## src/rtl/ldm_pkg.sv

```systemverilog
// ============================================================================
// Module   : ldm_pkg
// Brief    : Shared state encoding and row-slice helper for the LDM scan path.
// Revision : 1.0 - initial release
// ============================================================================
`default_nettype none

package ldm_pkg;

    typedef enum logic [1:0] {
        ST_IDLE  = 2'd0,
        ST_SHOW  = 2'd1,
        ST_BLANK = 2'd2
    } ldm_state_e;

    // First bit of a row inside a flattened bitmap (row r = [r*cols +: cols]).
    function automatic int row_base(input int row, input int cols);
        return row * cols;
    endfunction

endpackage

`default_nettype wire

```

## src/rtl/ldm_frame_buf.sv

```systemverilog
// ============================================================================
// Module   : ldm_frame_buf
// Brief    : Front/back bitmap buffers with pending flag and frame-boundary swap.
// Revision : 1.0 - initial release
// ============================================================================
`default_nettype none

module ldm_frame_buf
    import ldm_pkg::*;
#(
    parameter int ROWS   = 16,
    parameter int COLS   = 16,
    parameter int ADDR_W = $clog2(ROWS)
) (
    input  logic                   clk,
    input  logic                   rst,
    input  logic [0:ROWS*COLS-1]   wr_data,
    input  logic                   wr_en,
    input  logic                   swap_req,
    input  logic [ADDR_W-1:0]      rd_addr,
    output logic [0:COLS-1]        rd_data,
    output logic                   pending
);

    logic [0:ROWS*COLS-1] buf0_q, buf0_d;
    logic [0:ROWS*COLS-1] buf1_q, buf1_d;
    logic                 front_sel_q, front_sel_d;
    logic                 pending_q, pending_d;
    logic                 w_swap;
    logic [0:ROWS*COLS-1] w_front_nxt;

    // Read-out and write target both follow the post-edge front selection, so a
    // swapping edge shows the old back contents and a same-edge strobe lands in
    // the buffer that has just become back.
    always_comb begin
        w_swap      = swap_req & pending_q;
        front_sel_d = front_sel_q ^ w_swap;
        pending_d   = wr_en | (pending_q & ~w_swap);
        buf0_d      = buf0_q;
        buf1_d      = buf1_q;
        if (wr_en) begin
            if (front_sel_d) buf0_d = wr_data;
            else             buf1_d = wr_data;
        end
        w_front_nxt = front_sel_d ? buf1_q : buf0_q;
        rd_data     = w_front_nxt[row_base(32'(rd_addr), COLS) +: COLS];
    end

    always_ff @(posedge clk) begin
        if (rst) begin
            buf0_q      <= '0;
            buf1_q      <= '0;
            front_sel_q <= 1'b0;
            pending_q   <= 1'b0;
        end else begin
            buf0_q      <= buf0_d;
            buf1_q      <= buf1_d;
            front_sel_q <= front_sel_d;
            pending_q   <= pending_d;
        end
    end

    assign pending = pending_q;

endmodule

`default_nettype wire

```

## src/rtl/ldm_scan_ctrl.sv

```systemverilog
// ============================================================================
// Module   : ldm_scan_ctrl
// Brief    : Row-scan controller for the LED dot-matrix; tear-free frame swap.
//            Optional macro LDM_SCAN_BLANK_EN adds a blanking gap after each row.
// Revision : 1.0 - initial release
// ============================================================================
`default_nettype none

module ldm_scan_ctrl
    import ldm_pkg::*;
#(
    parameter int ROWS      = 16,
    parameter int COLS      = 16,
    parameter int ADDR_W    = $clog2(ROWS),
    parameter int DWELL     = 64,
    parameter int BLANK_CYC = 4
) (
    input  logic                 clk,
    input  logic                 rst,
    input  logic [0:ROWS*COLS-1] PIXEL_DATA,
    input  logic                 PIXEL_DATA_EN,
    output logic                 LDM_CLK,
    output logic                 LDM_ADDR_EN,
    output logic [ADDR_W-1:0]    LDM_ADDR,
    output logic [0:COLS-1]      LDM_LINE_DATA,
    output logic                 FRAME_START
);

    localparam int c_DW_W  = $clog2(DWELL);
    localparam int c_BL_W  = $clog2(BLANK_CYC + 1);
    localparam int c_CNT_W = (c_DW_W > c_BL_W) ? c_DW_W : c_BL_W;

    localparam logic [c_CNT_W-1:0] c_DWELL_LAST = c_CNT_W'(DWELL - 1);
    localparam logic [c_CNT_W-1:0] c_HALF       = c_CNT_W'(DWELL / 2);
    localparam logic [ADDR_W-1:0]  c_ROW_LAST   = ADDR_W'(ROWS - 1);
`ifdef LDM_SCAN_BLANK_EN
    localparam logic [c_CNT_W-1:0] c_BLANK_LAST = c_CNT_W'(BLANK_CYC - 1);
`endif

    ldm_state_e           state_q, state_d;
    logic [ADDR_W-1:0]    row_q, row_d;
    logic [c_CNT_W-1:0]   cnt_q, cnt_d;
    logic                 ldm_clk_q, ldm_clk_d;
    logic                 addr_en_q, addr_en_d;
    logic [ADDR_W-1:0]    addr_q, addr_d;
    logic [0:COLS-1]      line_q, line_d;
    logic                 frame_start_q, frame_start_d;

    logic [ADDR_W-1:0]    w_row_nxt;
    logic                 w_swap_req;
    logic                 w_pending;
    logic [0:COLS-1]      w_rd_data;

    ldm_frame_buf #(
        .ROWS   (ROWS),
        .COLS   (COLS),
        .ADDR_W (ADDR_W)
    ) u_frame_buf (
        .clk      (clk),
        .rst      (rst),
        .wr_data  (PIXEL_DATA),
        .wr_en    (PIXEL_DATA_EN),
        .swap_req (w_swap_req),
        .rd_addr  (row_d),
        .rd_data  (w_rd_data),
        .pending  (w_pending)
    );

    always_comb begin
        state_d    = state_q;
        row_d      = row_q;
        cnt_d      = cnt_q;
        w_swap_req = 1'b0;
        w_row_nxt  = (row_q == c_ROW_LAST) ? '0 : row_q + ADDR_W'(1);

        case (state_q)
            ST_IDLE: begin
                if (w_pending) begin
                    state_d    = ST_SHOW;
                    row_d      = '0;
                    cnt_d      = '0;
                    w_swap_req = 1'b1;
                end
            end
            ST_SHOW: begin
                if (cnt_q == c_DWELL_LAST) begin
                    cnt_d = '0;
`ifdef LDM_SCAN_BLANK_EN
                    state_d = ST_BLANK;
`else
                    row_d      = w_row_nxt;
                    w_swap_req = (w_row_nxt == '0);
`endif
                end else begin
                    cnt_d = cnt_q + c_CNT_W'(1);
                end
            end
`ifdef LDM_SCAN_BLANK_EN
            ST_BLANK: begin
                if (cnt_q == c_BLANK_LAST) begin
                    state_d    = ST_SHOW;
                    cnt_d      = '0;
                    row_d      = w_row_nxt;
                    w_swap_req = (w_row_nxt == '0);
                end else begin
                    cnt_d = cnt_q + c_CNT_W'(1);
                end
            end
`endif
            default: state_d = ST_IDLE;
        endcase

        // Outputs are registered from the next-state view so they line up with it.
        ldm_clk_d     = 1'b0;
        addr_en_d     = 1'b0;
        addr_d        = '0;
        line_d        = '0;
        frame_start_d = 1'b0;
        if (state_d == ST_SHOW) begin
            ldm_clk_d     = (cnt_d >= c_HALF);
            addr_en_d     = 1'b1;
            addr_d        = row_d;
            line_d        = w_rd_data;
            frame_start_d = (row_d == '0) && (cnt_d == '0);
        end else if (state_d == ST_BLANK) begin
            addr_d = row_d;
        end
    end

    always_ff @(posedge clk) begin
        if (rst) begin
            state_q       <= ST_IDLE;
            row_q         <= '0;
            cnt_q         <= '0;
            ldm_clk_q     <= 1'b0;
            addr_en_q     <= 1'b0;
            addr_q        <= '0;
            line_q        <= '0;
            frame_start_q <= 1'b0;
        end else begin
            state_q       <= state_d;
            row_q         <= row_d;
            cnt_q         <= cnt_d;
            ldm_clk_q     <= ldm_clk_d;
            addr_en_q     <= addr_en_d;
            addr_q        <= addr_d;
            line_q        <= line_d;
            frame_start_q <= frame_start_d;
        end
    end

    assign LDM_CLK       = ldm_clk_q;
    assign LDM_ADDR_EN   = addr_en_q;
    assign LDM_ADDR      = addr_q;
    assign LDM_LINE_DATA = line_q;
    assign FRAME_START   = frame_start_q;

endmodule

`default_nettype wire

```

## config.mk

```make
export PLATFORM = ihp-sg13g2
export DESIGN_NAME = ldm_scan_ctrl
export DESIGN_NICKNAME = d
export VERILOG_FILES = /design/src/rtl/ldm_pkg.sv /design/src/rtl/ldm_frame_buf.sv /design/src/rtl/ldm_scan_ctrl.sv
export SDC_FILE = /design/constraint.sdc
export NUM_CORES = 2
export LEC_CHECK = 0
export ABC_AREA = 0
export BUFFER_PORTS_ARGS = -buffer_cell sg13g2_buf_4
export CORE_MARGIN = 25
export CORE_UTILIZATION = 35
export CTS_CLUSTER_DIAMETER = 60
export CTS_CLUSTER_SIZE = 4
export DETAILED_ROUTE_END_ITERATION = 8
export GPL_TIMING_DRIVEN = 0
export PLACE_DENSITY = 0.61
export SETUP_SLACK_MARGIN = 0.5
export SLEW_MARGIN = 20
export SYNTH_ARGS = -nofsm -noshare
export SYNTH_HDL_FRONTEND = slang
export SYNTH_SLANG_ARGS = --single-unit
export TNS_END_PERCENT = 5
```

## constraint.sdc

```tcl
create_clock -name clk -period 4.73 [get_ports clk]
set_input_delay 0.7095 -clock clk [delete_from_list [all_inputs] [get_ports clk]]
set_output_delay 0.7095 -clock clk [all_outputs]
set_load 0.03 [all_outputs]
```

## ihp-sg13g2_excerpts/config.mk

```make
# Excerpt of ihp-sg13g2/config.mk
# The design's config.mk overrides what is set with ?=.
export DONT_USE_CELLS += \
sg13g2_lgcp_1 \
sg13g2_sighold \
sg13g2_slgcp_1 \
sg13g2_dfrbp_2
export CORE_MARGIN ?= 17.5
export PLACE_DENSITY ?= 0.65
export MIN_ROUTING_LAYER    ?= Metal2
export MAX_ROUTING_LAYER    ?= Metal5
```

## ihp-sg13g2_excerpts/tech.lef

```lef
# Excerpt of ihp-sg13g2/lef/sg13g2_tech.lef
LAYER Metal1
  TYPE ROUTING ;
  DIRECTION HORIZONTAL ;
  PITCH 0.42 ;
  WIDTH 0.16 ;
END Metal1
LAYER Metal2
  TYPE ROUTING ;
  DIRECTION VERTICAL ;
  PITCH 0.48 ;
  WIDTH 0.20 ;
END Metal2
LAYER Metal3
  TYPE ROUTING ;
  DIRECTION HORIZONTAL ;
  PITCH 0.42 ;
  WIDTH 0.20 ;
END Metal3
LAYER Metal4
  TYPE ROUTING ;
  DIRECTION VERTICAL ;
  PITCH 0.48 ;
  WIDTH 0.20 ;
END Metal4
LAYER Metal5
  TYPE ROUTING ;
  DIRECTION HORIZONTAL ;
  PITCH 0.42 ;
  WIDTH 0.20 ;
END Metal5
# Excerpt of ihp-sg13g2/lef/sg13g2_stdcell.lef
SITE CoreSite
  CLASS CORE ;
  SIZE 0.48 BY 3.78 ;
END CoreSite
```

## ihp-sg13g2_excerpts/setRC.tcl

```tcl
# Excerpt of ihp-sg13g2/setRC.tcl
# kohm/um and pF/um, for estimates until the routed wires are extracted.
set_layer_rc -layer Metal2 -resistance 2.53519E-03 -capacitance 1.69121E-04
set_layer_rc -layer Metal3 -resistance 1.54329E-03 -capacitance 1.82832E-04
set_layer_rc -layer Metal4 -resistance 6.31424E-04 -capacitance 1.66454E-04
set_layer_rc -layer Metal5 -resistance 6.84051E-04 -capacitance 8.57431E-05
set_wire_rc -signal -resistance 2.07259E-03 -capacitance 1.73072E-04
set_wire_rc -clock -resistance 2.48603E-03 -capacitance 1.44812E-04
```

## ihp-sg13g2_excerpts/cells.lib

```liberty
/* Parts of the Liberty data used for synthesis and timing (excerpt, values as in the source). It
   holds, for a selection of cell families, the type with the most total area after synthesis. It
   also covers part of the worst setup path after synthesis. Delay tables are given for some arcs of
   that path, cut to the rows and columns near its slews and loads. Where several tables fit an
   arc's edges, the slowest sets its delay; tables that set no delay on this path are left out.
   Further tables are examples, with their first few index points only. Other cells, attributes and
   tables are omitted. */
/* ihp-sg13g2/lib/sg13g2_stdcell_typ_1p20V_25C.lib */
library (sg13g2_stdcell_typ_1p20V_25C) {
  delay_model : table_lookup;
  capacitive_load_unit (1,pf);
  leakage_power_unit : "1pW";
  time_unit : "1ns";
  voltage_unit : "1V";
  input_threshold_pct_fall : 50;
  input_threshold_pct_rise : 50;
  nom_temperature : 25;
  nom_voltage : 1.2;
  output_threshold_pct_fall : 50;
  output_threshold_pct_rise : 50;
  slew_lower_threshold_pct_fall : 20;
  slew_lower_threshold_pct_rise : 20;
  slew_upper_threshold_pct_fall : 80;
  slew_upper_threshold_pct_rise : 80;
  operating_conditions (sg13g2_stdcell_typ_1p20V_25C) {
    process : 1;
    temperature : 25;
    voltage : 1.2;
  }
  power_lut_template (POWER_7x7ds1) {
    variable_1 : input_transition_time;
    variable_2 : total_output_net_capacitance;
  }
  lu_table_template (TIMING_DELAY_7x7ds1) {
    variable_1 : input_net_transition;
    variable_2 : total_output_net_capacitance;
  }
  power_lut_template (passive_POWER_7x1ds1) {
    variable_1 : input_transition_time;
  }
  cell (sg13g2_a21oi_1) {
    area : 9.072;
    cell_leakage_power : 114.477;
    pin (Y) {
      direction : "output";
      function : "!((A1*A2)+B1)";
      max_capacitance : 0.3;
    }
    pin (A1) {
      direction : "input";
      capacitance : 0.00301392;
    }
    pin (A2) {
      direction : "input";
      capacitance : 0.00304949;
    }
    pin (B1) {
      direction : "input";
      capacitance : 0.00287829;
    }
  }
  cell (sg13g2_and4_1) {
    area : 14.5152;
    pin (X) {
      direction : "output";
      function : "(A*B*C*D)";
      max_capacitance : 0.3;
      timing () {
        related_pin : "A";
        timing_sense : positive_unate;
        timing_type : combinational;
        cell_rise (TIMING_DELAY_7x7ds1) {
          index_1 ("0.0186, 0.0966");
          index_2 ("0.001, 0.0234");
          values ( \
            "0.113783, 0.19665", \
            "0.14386, 0.227413" \
          );
        }
      }
    }
    pin (A) {
      direction : "input";
      capacitance : 0.00236977;
    }
    pin (B) {
      direction : "input";
      capacitance : 0.00249579;
    }
    pin (C) {
      direction : "input";
      capacitance : 0.00249119;
    }
    pin (D) {
      direction : "input";
      capacitance : 0.00249915;
    }
  }
  cell (sg13g2_buf_16) {
    area : 45.36;
    cell_leakage_power : 1385.39;
    pin (X) {
      direction : "output";
      function : "A";
      max_capacitance : 4.8;
    }
    pin (A) {
      direction : "input";
      capacitance : 0.0170499;
    }
  }
  cell (sg13g2_buf_4) {
    area : 14.5152;
    pin (X) {
      direction : "output";
      function : "A";
      max_capacitance : 1.2;
      timing () {
        related_pin : "A";
        timing_sense : positive_unate;
        timing_type : combinational;
        cell_fall (TIMING_DELAY_7x7ds1) {
          index_1 ("0.0186, 0.0966");
          index_2 ("0.001, 0.0936");
          values ( \
            "0.0624446, 0.126646", \
            "0.0998451, 0.165055" \
          );
        }
      }
    }
    pin (A) {
      direction : "input";
      capacitance : 0.00370215;
    }
  }
  cell (sg13g2_dfrbpq_1) {
    area : 48.9888;
    cell_leakage_power : 510.516;
    pin (Q) {
      direction : "output";
      function : "IQ";
      max_capacitance : 0.3;
      timing () {
        related_pin : "CLK";
        timing_sense : non_unate;
        timing_type : rising_edge;
        cell_rise (TIMING_DELAY_7x7ds1) {
          index_1 ("0.0186, 0.0966");
          index_2 ("0.0234, 0.039, 0.0648");
          values ( \
            "0.221556, 0.264872, 0.336742", \
            "0.259702, 0.303134, 0.374646" \
          );
        }
      }
    }
    pin (CLK) {
      direction : "input";
      capacitance : 0.00276968;
      internal_power () {
        rise_power (passive_POWER_7x1ds1) {
          index_1 ("0.0186, 0.0966, 0.174");
          values ( \
            "0.0110468, 0.0106605, 0.0106869" \
          );
        }
      }
    }
    pin (D) {
      direction : "input";
      capacitance : 0.00141962;
    }
    pin (RESET_B) {
      direction : "input";
      capacitance : 0.00508666;
    }
    ff (IQ,IQN) {
      clear : "RESET_B'";
      clocked_on : "CLK";
      next_state : "D";
    }
  }
  cell (sg13g2_mux2_1) {
    area : 18.144;
    pin (X) {
      direction : "output";
      function : "(!S*A0)+(S*A1)";
      max_capacitance : 0.3;
      timing () {
        related_pin : "S";
        timing_sense : negative_unate;
        timing_type : combinational;
        when : "(A0 * !A1)";
        cell_rise (TIMING_DELAY_7x7ds1) {
          index_1 ("0.0186, 0.0966");
          index_2 ("0.001, 0.0234, 0.039");
          values ( \
            "0.115562, 0.184804, 0.228487", \
            "0.148863, 0.218209, 0.261906" \
          );
        }
      }
    }
    pin (A0) {
      direction : "input";
      capacitance : 0.00278055;
    }
    pin (A1) {
      direction : "input";
      capacitance : 0.00288461;
    }
    pin (S) {
      direction : "input";
      capacitance : 0.00505031;
    }
  }
  cell (sg13g2_nand2_1) {
    area : 7.2576;
    cell_leakage_power : 81.2456;
    pin (Y) {
      direction : "output";
      function : "!(A*B)";
      max_capacitance : 0.3;
      timing () {
        related_pin : "B";
        timing_sense : negative_unate;
        timing_type : combinational;
        cell_rise (TIMING_DELAY_7x7ds1) {
          index_1 ("0.0186, 0.0966, 0.174");
          index_2 ("0.001, 0.0234, 0.039");
          values ( \
            "0.0264791, 0.090237, 0.133536", \
            "0.0522366, 0.133473, 0.178013", \
            "0.0659379, 0.1681, 0.217453" \
          );
        }
      }
      internal_power () {
        related_pin : "B";
        rise_power (POWER_7x7ds1) {
          index_1 ("0.0186, 0.0966");
          index_2 ("0.001, 0.0234");
          values ( \
            "0.00191815, 0.00206323", \
            "0.00176814, 0.00192937" \
          );
        }
      }
    }
    pin (A) {
      direction : "input";
      capacitance : 0.00288593;
    }
    pin (B) {
      direction : "input";
      capacitance : 0.00297812;
    }
  }
  cell (sg13g2_nand2_2) {
    area : 10.8864;
    pin (Y) {
      direction : "output";
      function : "!(A*B)";
      max_capacitance : 0.6;
      timing () {
        related_pin : "B";
        timing_sense : negative_unate;
        timing_type : combinational;
        cell_fall (TIMING_DELAY_7x7ds1) {
          index_1 ("0.0186, 0.0966, 0.174");
          index_2 ("0.001, 0.0468");
          values ( \
            "0.0335398, 0.133185", \
            "0.0573555, 0.170153", \
            "0.0707263, 0.201703" \
          );
        }
      }
    }
    pin (A) {
      direction : "input";
      capacitance : 0.00559162;
    }
    pin (B) {
      direction : "input";
      capacitance : 0.00571313;
    }
  }
  cell (sg13g2_nand4_1) {
    area : 10.8864;
    pin (Y) {
      direction : "output";
      function : "!(A*B*C*D)";
      max_capacitance : 0.3;
      timing () {
        related_pin : "B";
        timing_sense : negative_unate;
        timing_type : combinational;
        cell_fall (TIMING_DELAY_7x7ds1) {
          index_1 ("0.0186, 0.0966, 0.174");
          index_2 ("0.001, 0.0234, 0.039");
          values ( \
            "0.0712232, 0.249198, 0.371532", \
            "0.0971045, 0.281225, 0.404159", \
            "0.115536, 0.311595, 0.435433" \
          );
        }
      }
    }
    pin (A) {
      direction : "input";
      capacitance : 0.00287103;
    }
    pin (B) {
      direction : "input";
      capacitance : 0.00301034;
    }
    pin (C) {
      direction : "input";
      capacitance : 0.00302907;
    }
    pin (D) {
      direction : "input";
      capacitance : 0.00299934;
    }
  }
}
```

# Yosys cells after proc, flatten, opt, wreduce, memory -nomap -nowiden
# Cells that the tools add are included.
dict set report totals {
  regBits 549
  output_inout_bits 23
  elab_cells 53
  inputBits 259
}
dict set report classes {
  mux 16
  shift 1
  order_cmp 1
  n_reduce_logical 8
  n_eq_ne 5
  addsub 2
  bitwise_logic 8
}
# cell count
set ops {}
lappend ops {{256-bit by 32-bit indexed part select with 257-bit output} 1}
lappend ops {{256-bit two-way mux} 1}
lappend ops {{8-bit NOT with 32-bit output} 1}
lappend ops {{4-bit two-way mux} 5}
lappend ops {{6-bit two-way mux} 2}
lappend ops {{6-bit case mux with 2 select lines} 1}
lappend ops {{4-bit zero test} 2}
lappend ops {{4-bit case mux with 2 select lines} 1}
lappend ops {{6-bit by 1-bit adder with 6-bit output (second input constant)} 1}
lappend ops {{6-bit equality test (second input constant)} 1}
lappend ops {{6-bit >= comparator (second input constant)} 1}
lappend ops {{6-bit zero test} 1}
lappend ops {{4-bit by 1-bit adder with 4-bit output (second input constant)} 1}
lappend ops {{2-bit by 1-bit equality test with 1-bit output (second input constant)} 2}
lappend ops {{4-bit equality test (second input constant)} 1}
lappend ops {{2-bit case mux with 2 select lines} 1}
lappend ops {{2-bit AND reduction} 2}
lappend ops {{1-bit two-way mux} 3}
lappend ops {{1-bit NOT} 3}
lappend ops {{1-bit bitwise AND} 2}
lappend ops {{2-bit equality test (second input constant)} 1}
lappend ops {{2-bit zero test} 1}
lappend ops {{2-bit two-way mux} 1}
lappend ops {{1-bit case mux with 2 select lines} 1}
lappend ops {{4 further kinds} 4}

# Longest topological paths before layout
dict set report depth {
  word_depth 9
  depth_mapped 13
  mapped_depth_nobuf 7
}

# Hierarchy
# From an unflattened synthesis, not the netlist that was laid out.
dict set report unflattened {
  hier_cells 2928
  area_unflattened_um2 51321.9
}
# module instances area_per_inst_um2 seq_area_each_um2 cells_each
set modules_own_cells {}
lappend modules_own_cells {ldm_frame_buf 1 48783.6 25180.2 2796}
lappend modules_own_cells {ldm_scan_ctrl 1 2538.3 1616.6 132}

# Least setup slack after synthesis
# No wires, ideal clock.
dict set report synth_timing {
  kind {reg2reg}
  start {reg state_q[0]}
  end {reg line_q, in the netlist LDM_LINE_DATA[10]}
  path_slack_ns 3.039
  arrival_time_ns 1.558
  setup_time_ns 0.133
  required_time_ns 4.597
  path_stages_with_launch 12
  n_path_buf 4
  period_less_slack_ns 1.691
  cell_sequence {dfrbpq_1 -> buf_4 -> and4_1 -> nand2_2 -> buf_4 -> mux2_1 -> buf_4 -> buf_4 -> mux4_1 -> mux2_1 -> nand2_1 -> nand4_1}
}
dict set report synth_via {
  elab_chain_len 6
  elab_cells_between_ends 14
  classes_between {eq/ne (2); shift (1); mux (5); bitwise (4); reduce/logical (2)}
}
# item line
set synth_lines {}
lappend synth_lines {{start: declaration} ldm_scan_ctrl.sv:40} ;# ldm_state_e state_q, state_d;
lappend synth_lines {{start signal: assignment} ldm_scan_ctrl.sv:141} ;# state_q <= state_d;
lappend synth_lines {{2-bit by 1-bit equality test with 1-bit output / 2-bit zero test (equally long branches)} ldm_scan_ctrl.sv:76} ;# case (state_q)
lappend synth_lines {{1-bit case mux with 2 select lines} ldm_scan_ctrl.sv:76}
lappend synth_lines {{1-bit bitwise AND} ldm_frame_buf.sv:36} ;# w_swap = swap_req & pending_q;
lappend synth_lines {{1-bit bitwise XOR} ldm_frame_buf.sv:37} ;# front_sel_d = front_sel_q ^ w_swap;
lappend synth_lines {{256-bit two-way mux} ldm_frame_buf.sv:45} ;# w_front_nxt = front_sel_d ? buf1_q : buf0_q;
lappend synth_lines {{256-bit by 32-bit indexed part select with 257-bit output} ldm_frame_buf.sv:46} ;# rd_data = w_front_nxt[row_base(32'(rd_addr), COLS) +: COLS];
lappend synth_lines {{end signal: assignment} ldm_scan_ctrl.sv:147} ;# line_q <= line_d;
lappend synth_lines {{end: declaration} ldm_scan_ctrl.sv:46} ;# logic [0:COLS-1] line_q, line_d;
# Parallel ways exist; a longest one is shown, timed or not.
# A chain may end at the register's enable or synchronous reset.

# Worst setup path in the final report
dict set report layout_timing {
  start {reg cnt_q[0]}
  end {reg line_q, in the netlist LDM_LINE_DATA[4]}
}
dict set report layout_via {
  elab_chain_len 7
  elab_cells_between_ends 10
  classes_between {eq/ne (1); shift (1); mux (5); bitwise (3)}
}
# item line
set layout_lines {}
lappend layout_lines {{start: declaration} ldm_scan_ctrl.sv:42} ;# logic [c_CNT_W-1:0] cnt_q, cnt_d;
lappend layout_lines {{start signal: assignment} ldm_scan_ctrl.sv:143} ;# cnt_q <= cnt_d;
lappend layout_lines {{6-bit equality test (*)} ldm_scan_ctrl.sv:86} ;# if (cnt_q == c_DWELL_LAST) begin
lappend layout_lines {{1-bit two-way mux} ldm_scan_ctrl.sv:86}
lappend layout_lines {{1-bit case mux with 2 select lines} ldm_scan_ctrl.sv:76}
lappend layout_lines {{1-bit bitwise AND} ldm_frame_buf.sv:36}
lappend layout_lines {{1-bit bitwise XOR} ldm_frame_buf.sv:37}
lappend layout_lines {{256-bit two-way mux} ldm_frame_buf.sv:45}
lappend layout_lines {{256-bit by 32-bit indexed part select with 257-bit output (*)} ldm_frame_buf.sv:46}
# Mark *: on every way between the ends. The rest lies on a longest branch, timed or not.

# Cells and area after synthesis, for the excerpt's cell types
# lib_cell count total_area_um2
set synth_cell_usage {}
lappend synth_cell_usage {dfrbpq_1 547 26796.9}
lappend synth_cell_usage {nand2_1 1051 7627.7}
lappend synth_cell_usage {a21oi_1 684 6205.2}
lappend synth_cell_usage {buf_16 56 2540.2}
lappend synth_cell_usage {mux2_1 66 1197.5}
lappend synth_cell_usage {buf_4 70 1016.1}
lappend synth_cell_usage {nand4_1 19 206.8}
lappend synth_cell_usage {and4_1 3 43.5}
lappend synth_cell_usage {nand2_2 1 10.9}
lappend synth_cell_usage {{types not in the excerpt (28)} 824 10320.7}
lappend synth_cell_usage {{all cells} 3321 55965.5}

# Slew, load and delay along the worst setup path after synthesis
# No wires, ideal clock.
dict set report synth_launch {
  kind {reg2reg}
  launch_clk_at_ns 0.0000
}
# lib_cell arc edge_in_out input_slew_ns fanout load_cap_pF arc_delay_ns
set synth_arcs {}
lappend synth_arcs {dfrbpq_1 {CLK -> Q} {rise -> rise} 0.0000 2 0.0339 0.2415}
lappend synth_arcs {buf_4 {A -> X} {rise -> rise} 0.1450 4 0.0191 0.1463}
lappend synth_arcs {and4_1 {A -> X} {rise -> rise} 0.0418 2 0.0090 0.1526}
lappend synth_arcs {nand2_2 {B -> Y} {rise -> fall} 0.0620 1 0.0036 0.0528}
lappend synth_arcs {buf_4 {A -> X} {fall -> fall} 0.0278 10 0.0267 0.0847}
lappend synth_arcs {mux2_1 {S -> X} {fall -> rise} 0.0354 1 0.0039 0.1316}
lappend synth_arcs {buf_4 {A -> X} {rise -> rise} 0.0358 4 0.0338 0.1069}
lappend synth_arcs {buf_4 {A -> X} {rise -> rise} 0.0508 10 0.0983 0.1675}
lappend synth_arcs {mux4_1 {S0 -> X} {rise -> fall} 0.1118 1 0.0028 0.2460}
lappend synth_arcs {mux2_1 {A1 -> X} {fall -> fall} 0.0385 1 0.0029 0.1113}
lappend synth_arcs {nand2_1 {B -> Y} {fall -> rise} 0.0352 1 0.0031 0.0383}
lappend synth_arcs {nand4_1 {B -> Y} {rise -> fall} 0.0306 1 0.0014 0.0786}
dict set report synth_path_end {
  arrival_time_ns 1.5581
  required_time_ns 4.5969
  path_slack_ns 3.0388
}

==> impl_metrics.toml <==
[run_status]
outcome = "complete, but fails checks"
violations = "max-fanout violations"

[timing]
rsz0062_at_grt = "no"
final_hold_viol_count = 0
period_share = 0.8334
setup_tns_ps = 0
slew_headroom = 0.6497
fin_crit_ps = 3942
fin_skew_ps = 48.26
fmax_ghz = 0.2537
drv_fanout = 1
hold_ws_ps = 293.8
worstMarginPinSlew_ps = 878.4
finalWorstSetupSlack_ps = 788.2
finalSetupViolCount = 0
report.final.slew_viol_count = 0

[worst_setup_path]
ff2ff_setup_slack_ps = 790
path_class = "flip-flop to flip-flop"
cp_data_required_time_ps = 4920
worstSetupEndpointType = "flip-flop"
critPathArrivalTime_ps = 4140
crit_fanout = 8
start_kind = "flip-flop"

[die]
n_tap_cell = 0
die_w_um = 449.9
fp.coreArea_um2 = 158500
initial_core_util = 0.3531
io_pins = 282
dieArea_um2 = 202400
die_h_um = 449.9
placementRows = 105

[flow_run]
maxCapViolCount = 0

[yosys]
synth_largest_area_cell = "dfrbpq_1"
postSynthRegisterBits = 547
ys_seq_area_frac = 0.4788
synth_top_area_frac = 0.4788
mappedNetlistArea_um2 = 55970
ys.flop_type = "dfrbpq_1"
ys_types = 37
synth_common_cells = "1051 x nand2_1, 684 x a21oi_1, 547 x dfrbpq_1"
syn-mean-instance-area_um2 = 16.85
ys_top_cells_by_area = "dfrbpq_1 48%, nand2_1 14%, a21oi_1 11%, buf_16 4.5%, mux4_1 4.4%"
yosys.cell_count.top_type = "nand2_1"
synthCells = 3321
yosysWarnings = 1

[place]
dpl.cell_count = 4418
place.port_buffers = 280
gp_congestion = 0.5651
dp_slack_ps = 690.7
placed_cell_area_um2 = 65960
dp_hpwl_um = 147800

[cts]
cts_sinks = 547
clockBufferDepth = 4
ctsHoldBuffers = 0
htreeDepth = 5
clk_pin_slew_worst_paths_ps = 20
cts_buffers = 189
cts_resized = 0
clock_latency_ps = 430
cts.repair_timing.setup_buffer_count = 0
cts_root_buf = "buf_16"
cts_tree = "done"

[route]
drt_wl_total_um = 177100
drtAntennaViolNets = 0
dr.pass1.iters = 5
num_vias = 28200
first_iter_violations = 2169
viasPerCell = 6.090
drc_errors = 0
wire_per_inst_um = 38.25

[power_and_ir_drop]
leakage_nw = 5804
peakVddDrop_mv = 8.265
p_total_mw = 16.20
power_density_nw_per_um2 = 215.6

[grt]
grt_start_max_net_pins = 17
overflow = 0
grt_pass1_wl_um = 244100
antenna_found_initial = 5
grt_pass1_vias = 28100
track_usage = 0.1112

[cells_and_area]
finalNonFillerCells = 4630
final_cell_area_um2 = 75150
post-route-util = 0.4741
drive_above_1_share = 0.1549
fin_nets = 4868
area_delta_synth_final_pct = 34.27

[min_path]
hold_path.class = "flip-flop to flip-flop"
logic make-up (layout without fill, tap and decap cells):
| family | after synthesis | in the layout | share of synthesized area |
|---|---|---|---|
| other | 1 | 548 | 0.0001297 |
| DFF | 547 | 547 | 0.4788 |
| and+or+nand+nor | 1521 | 1521 | 0.2195 |
| AOI/OAI and AO/OA | 769 | 769 | 0.1266 |
| buffers and inverters | 344 | 1106 | 0.1073 |
| muxes | 131 | 131 | 0.06565 |
| xor gates and xnor gates | 8 | 8 | 0.002075 |
sequential cells by signal, summed over array words and instances (netlist names):
name / cells
FRAME_START: 1
LDM_ADDR: 4
LDM_CLK: 1
LDM_LINE_DATA: 16
cnt_q: 6
row_q: 4
state_q: 1
u_frame_buf.buf0_q: 256
u_frame_buf.buf1_q: 256
u_frame_buf.front_sel_q: 1
u_frame_buf.pending: 1
worst max-delay path: stages, from the launching register on:
cell      delay [ps]
dfrbpq_1         210
buf_16            90
and3_2           140
buf_8             90
nand2_2           40
buf_4             80
buf_1            210
mux2_1           230
buf_4            140
buf_16            80
buf_2            280
buf_16           160
buf_1            280
buf_16           160
buf_1            420
mux4_1           440
a22oi_1          310
nand4_1          320
layout make-up:
class | instances | area, µm²
tie | 547 | 3970
clock inverter | 10 | 59.88
buffer | 316 | 5851
clock buffer | 201 | 9117
inverter | 28 | 152.4
sequential | 547 | 26800
multi-input combinational | 2429 | 23160
fill | 9136 | 83360
antenna | 1 | 5.443
timing repair buffer | 551 | 6033
layer usage:
metal,GRT usage,vias to the layer above,wire [µm]
Metal5,0.001304,-,1284
Metal1,-,13820,-
Metal4,0.004872,86,10780
Metal3,0.1795,1178,77370
Metal2,0.2676,13110,87680
final timing paths:
kind	from	endpoint	cells after the start
worst max-delay path	cnt_q[0]	LDM_LINE_DATA[4]	17
worst min-delay path	u_frame_buf.buf0_q[93]	u_frame_buf.buf0_q[93]	2
worst max register to register	cnt_q[0]	LDM_LINE_DATA[4]	17
worst min register to register	u_frame_buf.buf0_q[93]	u_frame_buf.buf0_q[93]	2
placed cells by master, fill, tap and decap left out, types with 3 or more instances in the layout:
cell type,synthesis,final
inv_2,0,3
nor3_2,11,11
mux2_1,66,66
buf_8,52,52
a21oi_1,684,684
buf_16,56,257
and4_1,3,3
nor3_1,82,82
inv_1,28,35
and3_1,4,4
or2_1,62,62
o21ai_1,39,39
a221oi_1,6,6
or3_1,30,30
tiehi,1,547
buf_4,70,350
buf_2,37,38
nor2b_1,33,33
nor2_1,114,114
xnor2_1,6,6
a22oi_1,38,38
nand3_1,11,11
buf_1,101,371
nand4_1,19,19
or4_1,16,16
and2_1,8,8
dfrbpq_1,547,547
nand3b_1,63,63
nand2b_1,6,6
mux4_1,65,65
nand2_1,1051,1051
where the power goes:
part	internal, mW	switching (mW)	total (mW)
logic	0.530	0.607	1.14
registers	6.59	0.127	6.72
clock network	6.16	2.18	8.34
(Power assumes the default switching activity.)
